### src/rtl/ula_pkg.sv
// Shared key codes and controller states for the keypad calculator.
package ula_pkg;

  localparam logic [7:0] K_ON_OFF    = 8'd18;
  localparam logic [7:0] K_DEF_A     = 8'd15;
  localparam logic [7:0] K_DEF_B     = 8'd19;
  localparam logic [7:0] K_CLEAR_ALL = 8'd16;
  localparam logic [7:0] K_CHG_SIGN  = 8'd12;
  localparam logic [7:0] K_SUM       = 8'd26;
  localparam logic [7:0] K_MINUS     = 8'd30;
  localparam logic [7:0] K_DIGIT_MAX = 8'd9;

  typedef enum logic [1:0] {OFF, EDIT_A, EDIT_B} state_t;

endpackage

### src/rtl/ula_keypad_calc_key_strobe_sync.sv
// Synchronises the active-low keypad strobe and emits a one-cycle pulse per press.
module key_strobe_sync (
  input  logic clk,
  input  logic rst_n,
  input  logic async_n,
  output logic key_stb
);

  // [0],[1] form the synchroniser, [2] holds the previous synchronised level.
  logic [2:0] sync_pipe;

  always_ff @(posedge clk) begin
    if (!rst_n) sync_pipe <= 3'b111;
    else        sync_pipe <= {sync_pipe[1:0], async_n};
  end

  assign key_stb = sync_pipe[2] & ~sync_pipe[1];

endmodule

### src/rtl/ula_keypad_calc.sv
// Keypad-driven signed two-operand calculator with decimal entry and sign-magnitude result.
module ula_keypad_calc
  import ula_pkg::*;
#(
  parameter  int DIGITS = 2,
  localparam int OW     = $clog2(10**DIGITS),
  localparam int RW     = $clog2(2*(10**DIGITS - 1) + 1)
) (
  input  logic          CLOCK_50,
  input  logic          rst_n,
  input  logic          validate,
  input  logic [7:0]    data,
  output logic          isOn,
  output logic          editB,
  output logic [OW-1:0] out_A,
  output logic          signA,
  output logic [OW-1:0] out_B,
  output logic          signB,
  output logic          opMinus,
  output logic [RW-1:0] value,
  output logic          signalR,
  output logic          key_err
);

  localparam int CW = 3;

  logic          key_stb;
  state_t        state, state_n;
  logic [OW-1:0] a_n, b_n;
  logic          sa_n, sb_n, op_n, err_n;
  logic [CW-1:0] cnt_a, cnt_b, cnt_a_n, cnt_b_n;

  key_strobe_sync u_sync (
    .clk     (CLOCK_50),
    .rst_n   (rst_n),
    .async_n (validate),
    .key_stb (key_stb)
  );

  always_ff @(posedge CLOCK_50) begin
    if (!rst_n) begin
      state   <= OFF;
      out_A   <= '0;
      out_B   <= '0;
      signA   <= 1'b0;
      signB   <= 1'b0;
      opMinus <= 1'b0;
      cnt_a   <= '0;
      cnt_b   <= '0;
      key_err <= 1'b0;
    end else begin
      state   <= state_n;
      out_A   <= a_n;
      out_B   <= b_n;
      signA   <= sa_n;
      signB   <= sb_n;
      opMinus <= op_n;
      cnt_a   <= cnt_a_n;
      cnt_b   <= cnt_b_n;
      key_err <= err_n;
    end
  end

  always_comb begin
    state_n = state;
    a_n     = out_A;
    b_n     = out_B;
    sa_n    = signA;
    sb_n    = signB;
    op_n    = opMinus;
    cnt_a_n = cnt_a;
    cnt_b_n = cnt_b;
    err_n   = 1'b0;
    if (key_stb) begin
      if (state == OFF) begin
        if (data == K_ON_OFF) begin
          state_n = EDIT_A;
          a_n = '0; b_n = '0; sa_n = 1'b0; sb_n = 1'b0;
          op_n = 1'b0; cnt_a_n = '0; cnt_b_n = '0;
        end else begin
          err_n = 1'b1;
        end
      end else begin
        case (data)
          K_ON_OFF: state_n = OFF;
          K_DEF_A: begin
            state_n = EDIT_A; a_n = '0; sa_n = 1'b0; cnt_a_n = '0;
          end
          K_DEF_B: begin
            state_n = EDIT_B; b_n = '0; sb_n = 1'b0; cnt_b_n = '0;
          end
          K_CLEAR_ALL: begin
            state_n = EDIT_A;
            a_n = '0; b_n = '0; sa_n = 1'b0; sb_n = 1'b0;
            op_n = 1'b0; cnt_a_n = '0; cnt_b_n = '0;
          end
          K_CHG_SIGN: begin
            if (state == EDIT_B) sb_n = ~signB;
            else                 sa_n = ~signA;
          end
          K_SUM:   op_n = 1'b0;
          K_MINUS: op_n = 1'b1;
          default: begin
            // Shift-in saturates at DIGITS; the magnitude always fits OW.
            if (data > K_DIGIT_MAX) begin
              err_n = 1'b1;
            end else if (state == EDIT_B) begin
              if (cnt_b < CW'(DIGITS)) begin
                b_n     = out_B * OW'(10) + OW'(data[3:0]);
                cnt_b_n = cnt_b + 1'b1;
              end else begin
                err_n = 1'b1;
              end
            end else begin
              if (cnt_a < CW'(DIGITS)) begin
                a_n     = out_A * OW'(10) + OW'(data[3:0]);
                cnt_a_n = cnt_a + 1'b1;
              end else begin
                err_n = 1'b1;
              end
            end
          end
        endcase
      end
    end
  end

  assign isOn  = (state != OFF);
  assign editB = (state == EDIT_B);

  logic [RW-1:0] mag_a, mag_b, res;
  logic          eff_sb, res_s;

  always_comb begin
    mag_a  = RW'(out_A);
    mag_b  = RW'(out_B);
    eff_sb = signB ^ opMinus;
    if (signA == eff_sb) begin
      res   = mag_a + mag_b;
      res_s = signA;
    end else if (mag_a >= mag_b) begin
      res   = mag_a - mag_b;
      res_s = signA;
    end else begin
      res   = mag_b - mag_a;
      res_s = eff_sb;
    end
    // Negative-zero operands must never surface as a -0 result.
    if (res == '0) res_s = 1'b0;
  end

  always_ff @(posedge CLOCK_50) begin
    if (!rst_n || state == OFF) begin
      value   <= '0;
      signalR <= 1'b0;
    end else begin
      value   <= res;
      signalR <= res_s;
    end
  end

endmodule

### config.mk
export PLATFORM = ihp-sg13g2
export DESIGN_NAME = ula_keypad_calc
export DESIGN_NICKNAME = d
export VERILOG_FILES = /design/src/rtl/ula_pkg.sv /design/src/rtl/ula_keypad_calc_key_strobe_sync.sv /design/src/rtl/ula_keypad_calc.sv
export SDC_FILE = /design/constraint.sdc
export NUM_CORES = 1
export LEC_CHECK = 0
export BUFFER_PORTS_ARGS = -buffer_cell sg13g2_buf_2
export CAP_MARGIN = 20
export CELL_PAD_IN_SITES_DETAIL_PLACEMENT = 0
export CELL_PAD_IN_SITES_GLOBAL_PLACEMENT = 1
export CORE_ASPECT_RATIO = 1.2
export CORE_MARGIN = 20
export CORE_UTILIZATION = 25
export DETAILED_ROUTE_END_ITERATION = 8
export HOLD_SLACK_MARGIN = 0.12
export PLACE_DENSITY_LB_ADDON = 0.08
export SLEW_MARGIN = 20
export SYNTH_ARGS = -nofsm -noshare
export SYNTH_HDL_FRONTEND = slang
export SYNTH_SLANG_ARGS = --single-unit
### constraint.sdc
create_clock -name CLOCK_50 -period 2.51 [get_ports CLOCK_50]
set_clock_uncertainty 0.2 [all_clocks]
set_input_delay 0.502 -clock CLOCK_50 [delete_from_list [all_inputs] [get_ports CLOCK_50]]
set_output_delay 0.502 -clock CLOCK_50 [all_outputs]
set_load 0.05 [all_outputs]
=== Word-level counts from Yosys, hierarchy flattened ===
Index checks and enable logic that the tools add are counted.

* Input bits: 11
* Output and inout port bits: 29
* Word-level logic and storage cells: 118
* Register bits after elaboration: 38

* Equality and inequality tests: 17
* Bitwise gates (word level): 5
* $mul: 2
* $add $sub $neg: 7
* Multiplexer cells: 45
* Magnitude comparators: 4
* Reduce and logical (&&, ||, !) cells: 26

{| class="wikitable"
|+ Operators by type and width
! operator !! count
|-
| two-way mux 7 bit || 9
|-
| equality test 8 x 5 -> 1 bit, second input constant || 5
|-
| one-hot mux 7 bit (2 select lines) || 2
|-
| two-way mux 3 bit || 9
|-
| nonzero test 3 bit || 7
|-
| equality test 8 x 4 -> 1 bit, second input constant || 2
|-
| two-way mux 8 bit || 2
|-
| subtractor 7 x 7 -> 8 bit || 2
|-
| two-way mux 1 bit || 15
|-
| adder 7 x 4 -> 7 bit || 2
|-
| multiplier 7 x 3 -> 6 bit, second input constant || 2
|-
| one-hot mux 3 bit (2 select lines) || 2
|-
| AND reduction 6 bit || 2
|-
| OR reduction 5 bit || 2
|-
| inequality test 3 x 2 -> 1 bit, second input constant || 3
|-
| adder 7 x 7 -> 8 bit || 1
|-
| > comparator 8 x 4 -> 1 bit, second input constant || 1
|-
| logical NOT 8 bit || 1
|-
| AND reduction 4 bit || 2
|-
| OR reduction 2 bit || 4
|-
| >= comparator 7 bit || 1
|-
| OR reduction 7 bit || 1
|-
| adder 3 x 1 -> 3 bit, second input constant || 2
|-
| < comparator 3 x 2 -> 1 bit, second input constant || 2
|-
| 17 further kinds || 25
|}

=== Logic depth before layout (Yosys ltp) ===
Gate-level depths: netlist of run 1.

* Depth after elaboration: 7
* Mapped depth: 15
* Gate-level depth less buffers: 10

=== Hierarchy ===
A second synthesis of run 1 with hierarchy kept.

* Cells, all modules: 461
* Area, all modules: 6007.0 µm²

{| class="wikitable"
|+ By module, submodules not included
! module !! area each (µm²) !! cells each !! sequential area each (µm²) !! times used
|-
| ula_keypad_calc || 5812.8 || 453 || 1714.6 || 1
|-
| key_strobe_sync || 194.1 || 8 || 147.0 || 1
|}

=== Least setup slack after synthesis of run 1 ===
OpenSTA, ideal clock, no wires.

* Path type: reg2reg
* Start: register out_B[2]
* End: register signalR
* Stages on the path, launching flop included: 13
* Arrival: 1811 ps
* Path slack: 360 ps
* Setup time: 138 ps
* Path buffers: 2
* Required time: 2172 ps
* Clock period less this slack: 2150 ps
* Cells stage by stage: dfrbpq_1 > buf_16 > xnor2_1 > nand4_1 > a21oi_2 > o21ai_1 > o21ai_1 > buf_4 > mux2_1 > mux2_1 > xor2_1 > and4_1 > a221oi_1

* Cells in the longest elaborated chain, start to end: 5
* Elaborated cells on any way between the ends: 10
* Those cells by class: add/sub: 3; order compare: 1; mux: 4; reduce/logical: 2

{| class="wikitable"
|+ Ends and longest elaborated chain
! item !! RTL line !! RTL
|-
| start: declaration || ula_keypad_calc.sv:17 || <nowiki>output logic [OW-1:0] out_B,</nowiki>
|-
| start signal: assignment || ula_keypad_calc.sv:54 || <nowiki>out_B <= b_n;</nowiki>
|-
| subtractor 7 x 7 -> 8 bit (tied with other cells) || ula_keypad_calc.sv:145 || <nowiki>res = mag_b - mag_a;</nowiki>
|-
| two-way mux 8 bit || ula_keypad_calc.sv:141 || <nowiki>end else if (mag_a >= mag_b) begin</nowiki>
|-
| two-way mux 8 bit || ula_keypad_calc.sv:138 || <nowiki>if (signA == eff_sb) begin</nowiki>
|-
| logical NOT 8 bit || ula_keypad_calc.sv:149 || <nowiki>if (res == '0) res_s = 1'b0;</nowiki>
|-
| OR reduction 2 bit (no source line) || n/a ||
|-
| end signal: assignment || ula_keypad_calc.sv:158 || <nowiki>signalR <= res_s;</nowiki>
|-
| end: declaration || ula_keypad_calc.sv:21 || <nowiki>output logic signalR,</nowiki>
|}

Parallel ways exist; a longest one is shown, timed or not.
A chain may end at the register's enable or synchronous reset.

=== Worst setup path after layout of run 1 ===
* Start: input port data[2]
* End: register out_B[5]

* Cells in the longest elaborated chain, start to end: 6
* Elaborated cells on any way between the ends: 22
* Those cells by class: add/sub: 1; order compare: 1; eq/ne: 10; mux: 5; reduce/logical: 5

{| class="wikitable"
|+ Ends and longest elaborated chain
! item !! RTL line !! RTL
|-
| start: declaration || ula_keypad_calc.sv:12 || <nowiki>input logic [7:0] data,</nowiki>
|-
| adder 7 x 4 -> 7 bit || ula_keypad_calc.sv:109 || <nowiki>b_n = out_B * OW'(10) + OW'(data[3:0]);</nowiki>
|-
| two-way mux 7 bit || ula_keypad_calc.sv:108 || <nowiki>if (cnt_b < CW'(DIGITS)) begin</nowiki>
|-
| two-way mux 7 bit || ula_keypad_calc.sv:107 || <nowiki>end else if (state == EDIT_B) begin</nowiki>
|-
| two-way mux 7 bit || ula_keypad_calc.sv:105 || <nowiki>if (data > K_DIGIT_MAX) begin</nowiki>
|-
| one-hot mux 7 bit (2 select lines) || ula_keypad_calc.sv:84 || <nowiki>case (data)</nowiki>
|-
| two-way mux 7 bit || ula_keypad_calc.sv:75 || <nowiki>if (state == OFF) begin</nowiki>
|}

Parallel ways exist; a longest one is shown, timed or not. The select of a mux whose other input is x is not followed.

==> results of run 1 <==
-- kinds of logic after synthesis --
family,count (synthesis),share of synthesized area (%)
compound gates,135,21.4
buf+inv,67,9.54
flops,38,29.0
other cells,1,0.113
xor+xnor,43,9.71
mux,8,2.26
simple gates,210,28.0
-- critical path: stages --
cell and delay (ps):
buf_2 100, buf_1 100, or2_1 100, a221oi_1 280, and2_1 200, or2_1 90
o21ai_1 50, a221oi_1 170, xnor2_1 130, nand3_1 100, a21oi_1 200
-- worst min-delay path by stage --
stage / startpoint / endpoint / slack (ps) / cells past startpoint
2_1_floorplan: u_sync.sync_pipe[0] / u_sync.sync_pipe[1] / 50 / 1
3_3_place_gp: u_sync.sync_pipe[0] / u_sync.sync_pipe[1] / 60 / 1
3_5_place_dp: u_sync.sync_pipe[0] / u_sync.sync_pipe[1] / 60 / 1
4_1_cts: cnt_a[2] / cnt_a[2] / 120 / 2
5_1_grt: cnt_b[1] / cnt_b[2] / 150 / 2
6_report: cnt_a[2] / cnt_a[2] / 120 / 2
-- per-layer routing --
metal / vias to the layer above / routed length, um
Metal1: 1890 / -
Metal2: 1685 / 9250
Metal3: 76 / 6700
Metal4: 0 / 377
Metal5: - / 0
-- flip-flops by register name, summed over array words and instances (netlist names), 2 cells and up --
name and cells:
cnt_b 3, state 2, value 8, out_A 7
cnt_a 3, u_sync.sync_pipe 3, out_B 7
-- through the flow --
step           utilization, %  std cells  hold WS, ps  power, mW  cell area [um2]
2_1_floorplan               -        539         52.6      0.852             6700
3_3_place_gp             28.0        586         56.6      0.866             6950
3_5_place_dp             28.0        586         61.4      0.866             6950
4_1_cts                  29.1        601          121       1.33             7230
5_1_grt                  29.1        601          145       1.36             7230
6_report                 29.1        601          119       1.31             7230
-- power by group through the flow --
stage	clock [mW]	combinational (mW)	sequential, mW
floorplan	0	0.0260	0.826
global placement	0	0.0410	0.825
detailed placement	0	0.0407	0.825
CTS	0.473	0.0425	0.817
global route	0.494	0.0480	0.817
finish	0.447	0.0424	0.818
-- area by class of cell --
| class | instances | share of cell area [%] |
|---|---|---|
| Timing Repair Buffer | 97 | 11.3 |
| Clock buffer | 9 | 2.93 |
| Clock inverter | 2 | 0.150 |
| Inverter | 21 | 1.58 |
| Multi-Input combinational cell | 396 | 54.5 |
| Sequential cell | 38 | 25.7 |
| Tie cell | 38 | 3.81 |
-- cells in the final DEF, fill, tap and decap left out, types with 14 or more instances in the layout --
cell / instances
a21o_1: 17
inv_1: 23
xor2_1: 14
o21ai_1: 48
nand3_1: 18
a21oi_1: 48
nand2_1: 42
buf_1: 52
dfrbpq_1: 38
nand2b_1: 25
nor3_1: 18
and2_1: 17
xnor2_1: 29
nor2b_1: 14
nor2_1: 52
buf_2: 41
tiehi: 38
==> reports/results.tsv, run 1 <==
stage	metric	value	unit
run_status	outcome	completed	
worst_setup_path	Worst Path Max Fanout	8	
power_and_ir_drop	Pint	1.10	mW
power_and_ir_drop	clock share of power	34.2	%
global_routing	busiest grt layer	Metal2	
sta	Worst Tran Pin Value	316	ps
worst_setup_path	Critical Path AT	2040	ps
job	total of max-cap violations	0	
floorplanning	tap cell count	0	
synthesis	post-synthesis sequential element count	38	
sta	final hold vios	0	
finish	Reg area	1860	um2
sta	max-fanout violation count	0	
sta	Slew HR	87.4	%
synthesis	cell count after synthesis	502	
global_routing	total gr overflow	0	
finish	Layout Nets	612	
clocking	H-tree Lvls	3	
synthesis	most common flop cell mapped by yosys	dfrbpq_1	
synthesis	top-count cell post-synth	nor2_1	
finish	Ant. Diodes	0	
placed_design	Routability Congestion	0.508	
clocking	post-CTS sizing	0	
route	First-pass DRT Iterations	4	
min_path	Hold Crit Class	flop to flop	
route	Antenna Nets Post-Route	0	
power_and_ir_drop	P_sw	0.209	mW
worst_setup_path	WS Path Type	input port to flop	
clocking	CTS tree	built	
finish	ratio of cells with drive above 1 in the final layout	8.99	%
route	Routed wire per std cell	27.2	um
synthesis	yosys warns	1	
floorplanning	chip height	216	um
sta	Max Clk Rate	0.448	GHz
clocking	Clock Sink Count	38	
power_and_ir_drop	Sequential Power Share	62.5	%
synthesis	Avg Cell Area, Syn	12.8	um2
finish	Filler Cell Count	1773	
floorplanning	Starting Density	25.9	%
route	Iter 0 DRT Violations	198	
synthesis	top post-synthesis cells by area	dfrbpq_1 (29%), a21oi_1 (6.8%), o21ai_1 (6.8%)	
route	Avg Vias per Cell	6.07	
synthesis	Unique masters post-synth	33	
power_and_ir_drop	Leakage	1110	nW
worst_setup_path	FF-to-FF path depth	12	
floorplanning	Die Wd	186	um
global_routing	largest net degree at the start of global routing	9	
global_routing	Metal3 usage	8.43	%
clocking	Post-CTS Setup Repair Bufs	0	
sta	period utilization	89.0	%
clocking	worst skew pair latency	180	ps
finish	area delta synth->final	12.6	%
power_and_ir_drop	P per Cell Area	181	nW/um2
sta	Fin Setup TNS	0	ps
worst_setup_path	worst reg2reg endpoint	signalR	
power_and_ir_drop	combinational power share	3.2	%
floorplanning	# IOs	40	
synthesis	Yosys top cell by area	dfrbpq_1	
global_routing	initial antenna violation count	1	
clocking	Reg clk slew, reported paths	30	ps
worst_setup_path	CP startpoint	data[2]	
worst_setup_path	CP endpoint kind	flop	
clocking	Longest Clk Path Bufs	2	
global_routing	vias in the first global route	3650	
route	DRC viols	0	
sta	Final setup viols	0	
synthesis	Synth top area share	29.0	%
worst_setup_path	worst setup path end	out_B[5]	
worst_setup_path	Critical Path Start Type	input port	
floorplanning	Cell Rows	45	
power_and_ir_drop	sw frac	16.0	%
clocking	cts hold-fix bufs	4	
route	vias	3651	
floorplanning	die area	40200	um2
finish	area of the multi-input gates	3940	um2
placed_design	Setup WS pre-CTS	65.7	ps
sta	Slew Viols, Final	0	
placed_design	IO buf count	39	
sta	Final WS setup	277	ps
worst_setup_path	reg2reg setup slack	290	ps
placed_design	dpl hpwl	13.4	mm
global_routing	first-pass GRT wire length	25.1	mm
global_routing	GRT Util Overall	5.62	%
route	total wire length	16.3	mm
worst_setup_path	Critical Path RT	2310	ps
worst_setup_path	RR Startpoint	out_A[3]	
synthesis	sequential share of the synthesized area	29.0	%
synthesis	post-synthesis cell area	6430	um2
synthesis	most frequent cells after synthesis	nor2_1 (52), a21oi_1 (48), o21ai_1 (48)	
sta	RSZ-0062 raised after global routing	no	
floorplanning	Core Footprint	24800	um2
clocking	total CTS buffers	9	
global_routing	GRT Metal4 Usage	0	%
sta	min Tclk post-route	2230	ps
power_and_ir_drop	maximum vdd drop	0.00414	V
clocking	Root Driver	buf_8	
global_routing	Metal2 GRT Util	14.7	%
Note: power is estimated with default switching activity, not from simulation.
==> run 2: changes to the inputs <==
--- a/config.mk
+++ b/config.mk
@@ -14,7 +14,7 @@
 export CORE_UTILIZATION = 25
 export DETAILED_ROUTE_END_ITERATION = 8
 export HOLD_SLACK_MARGIN = 0.12
-export PLACE_DENSITY_LB_ADDON = 0.08
+export PLACE_DENSITY = 0.57
 export SLEW_MARGIN = 20
 export SYNTH_ARGS = -nofsm -noshare
 export SYNTH_HDL_FRONTEND = slang
==> reports/results.tsv, run 2 (synthesized netlist as in run 1, its figures left out) <==
stage	metric	value	unit	change
finish	ratio of cells with drive above 1 in the final layout	8.85	%	-0.14 points
placed_design	Routability Congestion	0.487		-4.1%
clocking	CTS tree	built		
worst_setup_path	Critical Path AT	2150	ps	+110 ps
min_path	Hold Crit Class	flop to flop		
route	DRC viols	0		unchanged
worst_setup_path	worst reg2reg endpoint	signalR		
power_and_ir_drop	Leakage	1110	nW	about the same
floorplanning	Cell Rows	45		unchanged
job	total of max-cap violations	0		unchanged
route	First-pass DRT Iterations	4		unchanged
min_path	WHS Path Cells	2		unchanged
floorplanning	Starting Density	25.9	%	unchanged
placed_design	IO buf count	39		unchanged
sta	Final WS setup	201	ps	-75.9 ps
min_path	WHS Endpoint	cnt_b[2]		
route	vias	3610		-1.1%
sta	Fin Setup TNS	0	ps	unchanged
run_status	outcome	completed		
sta	final hold vios	0		unchanged
finish	Ant. Diodes	0		unchanged
sta	Max Clk Rate	0.433	GHz	-3.3%
finish	Top reg by flops	value		
finish	largest registers	value x8, out_A x7, out_B x7		
floorplanning	tap cell count	0		unchanged
clocking	worst skew pair latency	180	ps	about the same
sta	Worst Tran Pin Value	323	ps	+6.85 ps
finish	area delta synth->final	12.4	%	
sta	Slew Viols, Final	0		unchanged
clocking	Clock Sink Count	38		unchanged
route	Routed wire per std cell	25.5	um	-6.2%
sta	period utilization	92.0	%	+3.0 points
finish	Layout Nets	610		-0.33%
global_routing	initial antenna violation count	0		-1
route	Iter 0 DRT Violations	203		+2.5%
global_routing	GRT Util Overall	5.36	%	-0.26 points
finish	Filler Cell Count	1772		-0.056%
worst_setup_path	WS Path Type	flop to flop		
worst_setup_path	CP max stage delay	310	ps	+30 ps
worst_setup_path	FF-to-FF path depth	10		-2
min_path	Min-Delay Startpoint	cnt_b[1]		
route	WL Metal3	6.14	mm	-8.4%
global_routing	vias in the first global route	3630		-0.55%
clocking	Longest Clk Path Bufs	2		unchanged
sta	min Tclk post-route	2310	ps	+75.9 ps
floorplanning	# IOs	40		unchanged
worst_setup_path	CP endpoint kind	flop		
route	total wire length	15.3	mm	-6.5%
route	Antenna Nets Post-Route	0		unchanged
worst_setup_path	reg2reg setup slack	200	ps	-90 ps
sta	RSZ-0062 raised after global routing	no		
worst_setup_path	Worst Path Max Fanout	8		unchanged
global_routing	first-pass GRT wire length	24.1	mm	-3.9%
worst_setup_path	crit-path cells	xor2_1, nor2_1, a21o_1, o21ai_1, o21ai_1, a221oi_1, or3_1, a21oi_2, nor4_2, a221oi_1		
clocking	Root Driver	buf_8		
global_routing	total gr overflow	0		unchanged
placed_design	Setup WS pre-CTS	187	ps	+121 ps
floorplanning	Core Footprint	24800	um2	unchanged
worst_setup_path	CP Buf/Inv Count	0		-2
finish	most frequent cells in the layout	nor2_1 (52), buf_1 (52), o21ai_1 (48), a21oi_1 (48), nand2_1 (42)		
clocking	Reg clk slew, reported paths	30	ps	about the same
power_and_ir_drop	P per Cell Area	181	nW/um2	+0.21%
power_and_ir_drop	maximum vdd drop	0.00226	V	-46%
clocking	total CTS buffers	9		unchanged
worst_setup_path	CP max-delay cell	dfrbpq_1		
sta	Slew HR	87.1	%	-0.27 points
sta	smallest hold slack	121	ps	+1.29 ps
route	WL Metal2	8.62	mm	-6.8%
worst_setup_path	RR Startpoint	out_B[5]		
worst_setup_path	delay-heaviest family, CP	compound AO/OA/AOI/OAI gates		
floorplanning	die area	40200	um2	unchanged
placed_design	dpl hpwl	12.2	mm	-8.8%
sta	max-fanout violation count	0		unchanged
global_routing	largest net degree at the start of global routing	9		unchanged
finish	max reg flops	8		unchanged
sta	Final setup viols	0		unchanged
floorplanning	Die Wd	186	um	unchanged
clocking	H-tree Lvls	3		unchanged
route	Avg Vias per Cell	6.03		-0.79%
worst_setup_path	Critical Path RT	2350	ps	+40 ps
route	DR WL Metal4	497	um	+32%
floorplanning	chip height	216	um	unchanged
worst_setup_path	Critical Path Start Type	flop		
[run 2: changes by cell type in the layout (fill, tap and decap cells not counted), sizes merged]
cell | before | now
buf | 102 | 100
[run 2: area by class of cell]
cell class	instances	area (um2)	area share, %
timing repair buffer	95	797	11.0
clock buffer	9	212	2.94
multi-input combinational	396	3950	54.7
sequential	38	1860	25.8
inverter	21	114	1.58
clock inverter	2	10.9	0.151
tie	38	276	3.82
[run 2: worst reg2reg max path, stage delays in order, from the launching register on]
cell and delay (ps):
dfrbpq_1 310, xor2_1 250, nor2_1 90, a21o_1 180, o21ai_1 190, o21ai_1 160
a221oi_1 250, or3_1 170, a21oi_2 70, nor4_2 170, a221oi_1 130
[run 2: metrics by stage]
step / std cells / total power [mW] / instance area, um2 / util (%)
3_5_place_dp: 583 / 0.866 / 6920 / 27.9
6_report: 599 / 1.31 / 7220 / 29.1
2_1_floorplan: 539 / 0.852 / 6700 / -
5_1_grt: 599 / 1.35 / 7220 / 29.1
3_3_place_gp: 583 / 0.866 / 6920 / 27.9
4_1_cts: 598 / 1.32 / 7210 / 29.0
[run 2: worst max-delay path by stage]
stage	from	endpoint	slack [ps]	depth (start not counted)
2_1_floorplan	out_B[2]	signalR	360	12
3_3_place_gp	out_B[5]	signalR	210	10
3_5_place_dp	out_B[5]	signalR	190	10
4_1_cts	out_B[5]	signalR	170	10
5_1_grt	out_B[5]	signalR	2	10
6_report	out_B[5]	signalR	200	10
[run 2: per-layer routing]
layer / up-vias / track usage (%) / part of all wire, %
Metal1: 1889 / - / -
Metal2: 1641 / 14.3 / 56
Metal3: 77 / 7.86 / 40
Metal4: 3 / 0 / 3.3
Metal5: - / 0 / 0.052
[run 2: power by group]
group | switching, mW | internal, mW
registers | 0.000488 | 0.817
logic | 0.0273 | 0.0153
clock network | 0.181 | 0.265
total | 0.209 | 1.10
[run 2: repair_timing]
item	in CTS	in global routing
setup buffers	0	1
resized for setup	0	1
hold buffers	4	0
endpoints found under the setup margin	0	1
hold endpoints to repair	4	0
==> run 3: changes to the inputs <==
--- a/config.mk
+++ b/config.mk
@@ -7,14 +7,12 @@
 export LEC_CHECK = 0
 export BUFFER_PORTS_ARGS = -buffer_cell sg13g2_buf_2
 export CAP_MARGIN = 20
-export CELL_PAD_IN_SITES_DETAIL_PLACEMENT = 0
-export CELL_PAD_IN_SITES_GLOBAL_PLACEMENT = 1
 export CORE_ASPECT_RATIO = 1.2
 export CORE_MARGIN = 20
 export CORE_UTILIZATION = 25
 export DETAILED_ROUTE_END_ITERATION = 8
 export HOLD_SLACK_MARGIN = 0.12
-export PLACE_DENSITY = 0.57
+export PLACE_DENSITY = 0.48
 export SLEW_MARGIN = 20
 export SYNTH_ARGS = -nofsm -noshare
 export SYNTH_HDL_FRONTEND = slang
==> reports/results.tsv, run 3 (synthesized netlist as in run 1, its figures left out) <==
stage	metric	value	unit	change
sta	Final WS setup	247	ps	+46.7 ps
sta	smallest hold slack	122	ps	+0.920 ps
global_routing	initial antenna violation count	0		unchanged
route	total wire length	14.7	mm	-4.0%
global_routing	vias in the first global route	3491		-3.8%
clocking	Root Driver	buf_8		
job	total of max-cap violations	0		unchanged
floorplanning	Cell Rows	45		unchanged
finish	Filler Cell Count	1738		-1.9%
global_routing	largest net degree at the start of global routing	9		unchanged
finish	Top reg by flops	value		
power_and_ir_drop	P per Cell Area	179	nW/um2	-1.1%
global_routing	GRT Util Overall	5.01	%	-0.35 points
route	WL Metal2	8.30	mm	-3.7%
power_and_ir_drop	Leakage	1110	nW	+0.44%
floorplanning	die area	40200	um2	unchanged
worst_setup_path	CP endpoint kind	flop		
floorplanning	tap cell count	0		unchanged
finish	Reg area	1860	um2	unchanged
placed_design	IO buf count	39		unchanged
sta	Max Clk Rate	0.442	GHz	+2.1%
route	Iter 0 DRT Violations	150		-26%
worst_setup_path	Critical Path AT	2100	ps	-50 ps
min_path	WHS Endpoint	cnt_b[2]		
worst_setup_path	RR Startpoint	out_B[5]		
worst_setup_path	WS Path Type	flop to flop		
worst_setup_path	FF-to-FF path depth	11		+1
sta	Slew HR	85.3	%	-1.8 points
power_and_ir_drop	maximum vdd drop	0.00593	V	+160%
sta	Slew Viols, Final	0		unchanged
sta	Worst Tran Pin Value	369	ps	+46.1 ps
global_routing	GRT Metal4 Usage	0	%	unchanged
route	WL Metal3	5.86	mm	-4.5%
global_routing	Metal2 GRT Util	13.4	%	-0.93 points
global_routing	busiest grt layer	Metal2		
floorplanning	# IOs	40		unchanged
global_routing	total gr overflow	0		unchanged
placed_design	Setup WS pre-CTS	205	ps	+18.3 ps
floorplanning	Starting Density	25.9	%	unchanged
worst_setup_path	Worst Path Max Fanout	8		unchanged
route	vias	3590		-0.55%
worst_setup_path	reg2reg setup slack	250	ps	+50 ps
sta	final hold vios	0		unchanged
run_status	outcome	completed		
finish	Ant. Diodes	0		unchanged
floorplanning	chip height	216	um	unchanged
placed_design	dpl hpwl	11.9	mm	-2.5%
finish	area delta synth->final	12.7	%	
floorplanning	Core Footprint	24800	um2	unchanged
worst_setup_path	worst reg2reg endpoint	signalR		
sta	Fin Setup TNS	0	ps	unchanged
route	Routed wire per std cell	24.4	um	-4.3%
sta	RSZ-0062 raised after global routing	no		
sta	Final setup viols	0		unchanged
finish	area of the multi-input gates	3940	um2	-0.14%
route	First-pass DRT Iterations	4		unchanged
finish	largest registers	value x8, out_A x7, out_B x7		
global_routing	Metal3 usage	7.35	%	-0.51 points
floorplanning	Die Wd	186	um	unchanged
sta	min Tclk post-route	2260	ps	-46.7 ps
finish	max reg flops	8		unchanged
clocking	Clock Sink Count	38		unchanged
finish	most frequent cells in the layout	nor2_1 (52), buf_1 (52), o21ai_1 (48), a21oi_1 (48), nand2_1 (42)		
clocking	Longest Clk Path Bufs	2		unchanged
worst_setup_path	Critical Path Start Type	flop		
clocking	H-tree Lvls	3		unchanged
min_path	WHS Path Cells	2		unchanged
route	DR WL Metal4	498	um	+0.20%
min_path	Hold Crit Class	flop to flop		
clocking	worst skew pair latency	180	ps	about the same
clocking	total CTS buffers	9		unchanged
sta	max-fanout violation count	0		unchanged
global_routing	first-pass GRT wire length	22.7	mm	-5.7%
sta	period utilization	90.1	%	-1.9 points
route	DRC viols	0		unchanged
route	Antenna Nets Post-Route	0		unchanged
clocking	CTS tree	built		
clocking	Reg clk slew, reported paths	30	ps	about the same
finish	Layout Nets	612		+0.33%
min_path	Min-Delay Startpoint	cnt_b[1]		
placed_design	Routability Congestion	0.487		about the same
worst_setup_path	Critical Path RT	2350	ps	about the same
route	Avg Vias per Cell	5.97		-0.88%
finish	ratio of cells with drive above 1 in the final layout	8.82	%	-0.029 points
-- run 3: cell type report --
type | count | area share [%]
clock buffers | 9 | 2.93
flip-flops and latches | 38 | 25.7
clock inverters | 2 | 0.150
repair buffers | 97 | 11.4
inverters | 21 | 1.58
tie cells | 38 | 3.81
multi-input cells | 396 | 54.5
-- run 3: critical path, cell delays in order, from the launching register on --
cell      delay, ps
dfrbpq_1        310
xor2_1          240
nor2_1           90
a21o_1          180
o21ai_1         180
o21ai_1          80
buf_2           110
a221oi_1        210
or3_1           160
a21oi_2          70
nor4_2          180
a221oi_1        120
-- run 3: how the worst max path moves through the flow --
stage | slack, ps | end | cells past startpoint | from
finish | 250 | signalR | 11 | out_B[5]
global route | 20 | signalR | 12 | out_B[5]
CTS | 210 | signalR | 10 | out_B[5]
detailed placement | 200 | out_B[5] | 11 | data[2]
global placement | 230 | signalR | 11 | out_A[3]
floorplan | 360 | signalR | 12 | out_B[2]
-- run 3: routing by layer --
layer   share of wire, %  vias to the layer above
Metal4               3.4                        0
Metal5                 0                        -
Metal3                40                      100
Metal1                 -                     1893
Metal2                57                     1597
-- run 3: timing repair --
action	4_1_cts	5_1_grt
hold endpoints to repair	5	0
gates resized for setup	0	0
setup buffers	0	3
endpoints found under the setup margin	0	1
hold buffers	5	0
-- run 3: where the power goes --
part           total [mW]  switching (mW)  internal, mW
clock               0.436           0.170         0.265
sequential          0.818        0.000469         0.817
combinational      0.0427          0.0274        0.0152
total                1.30           0.197          1.10
-- run 3: per-stage QoR --
stage          util [%]  cells  cell area (um2)  power [mW]
5_1_grt            29.2    601             7240        1.34
6_report           29.2    601             7240        1.30
2_1_floorplan         -    539             6700       0.852
3_5_place_dp       27.9    582             6910       0.865
3_3_place_gp       27.9    582             6910       0.865
4_1_cts            29.1    598             7220        1.31
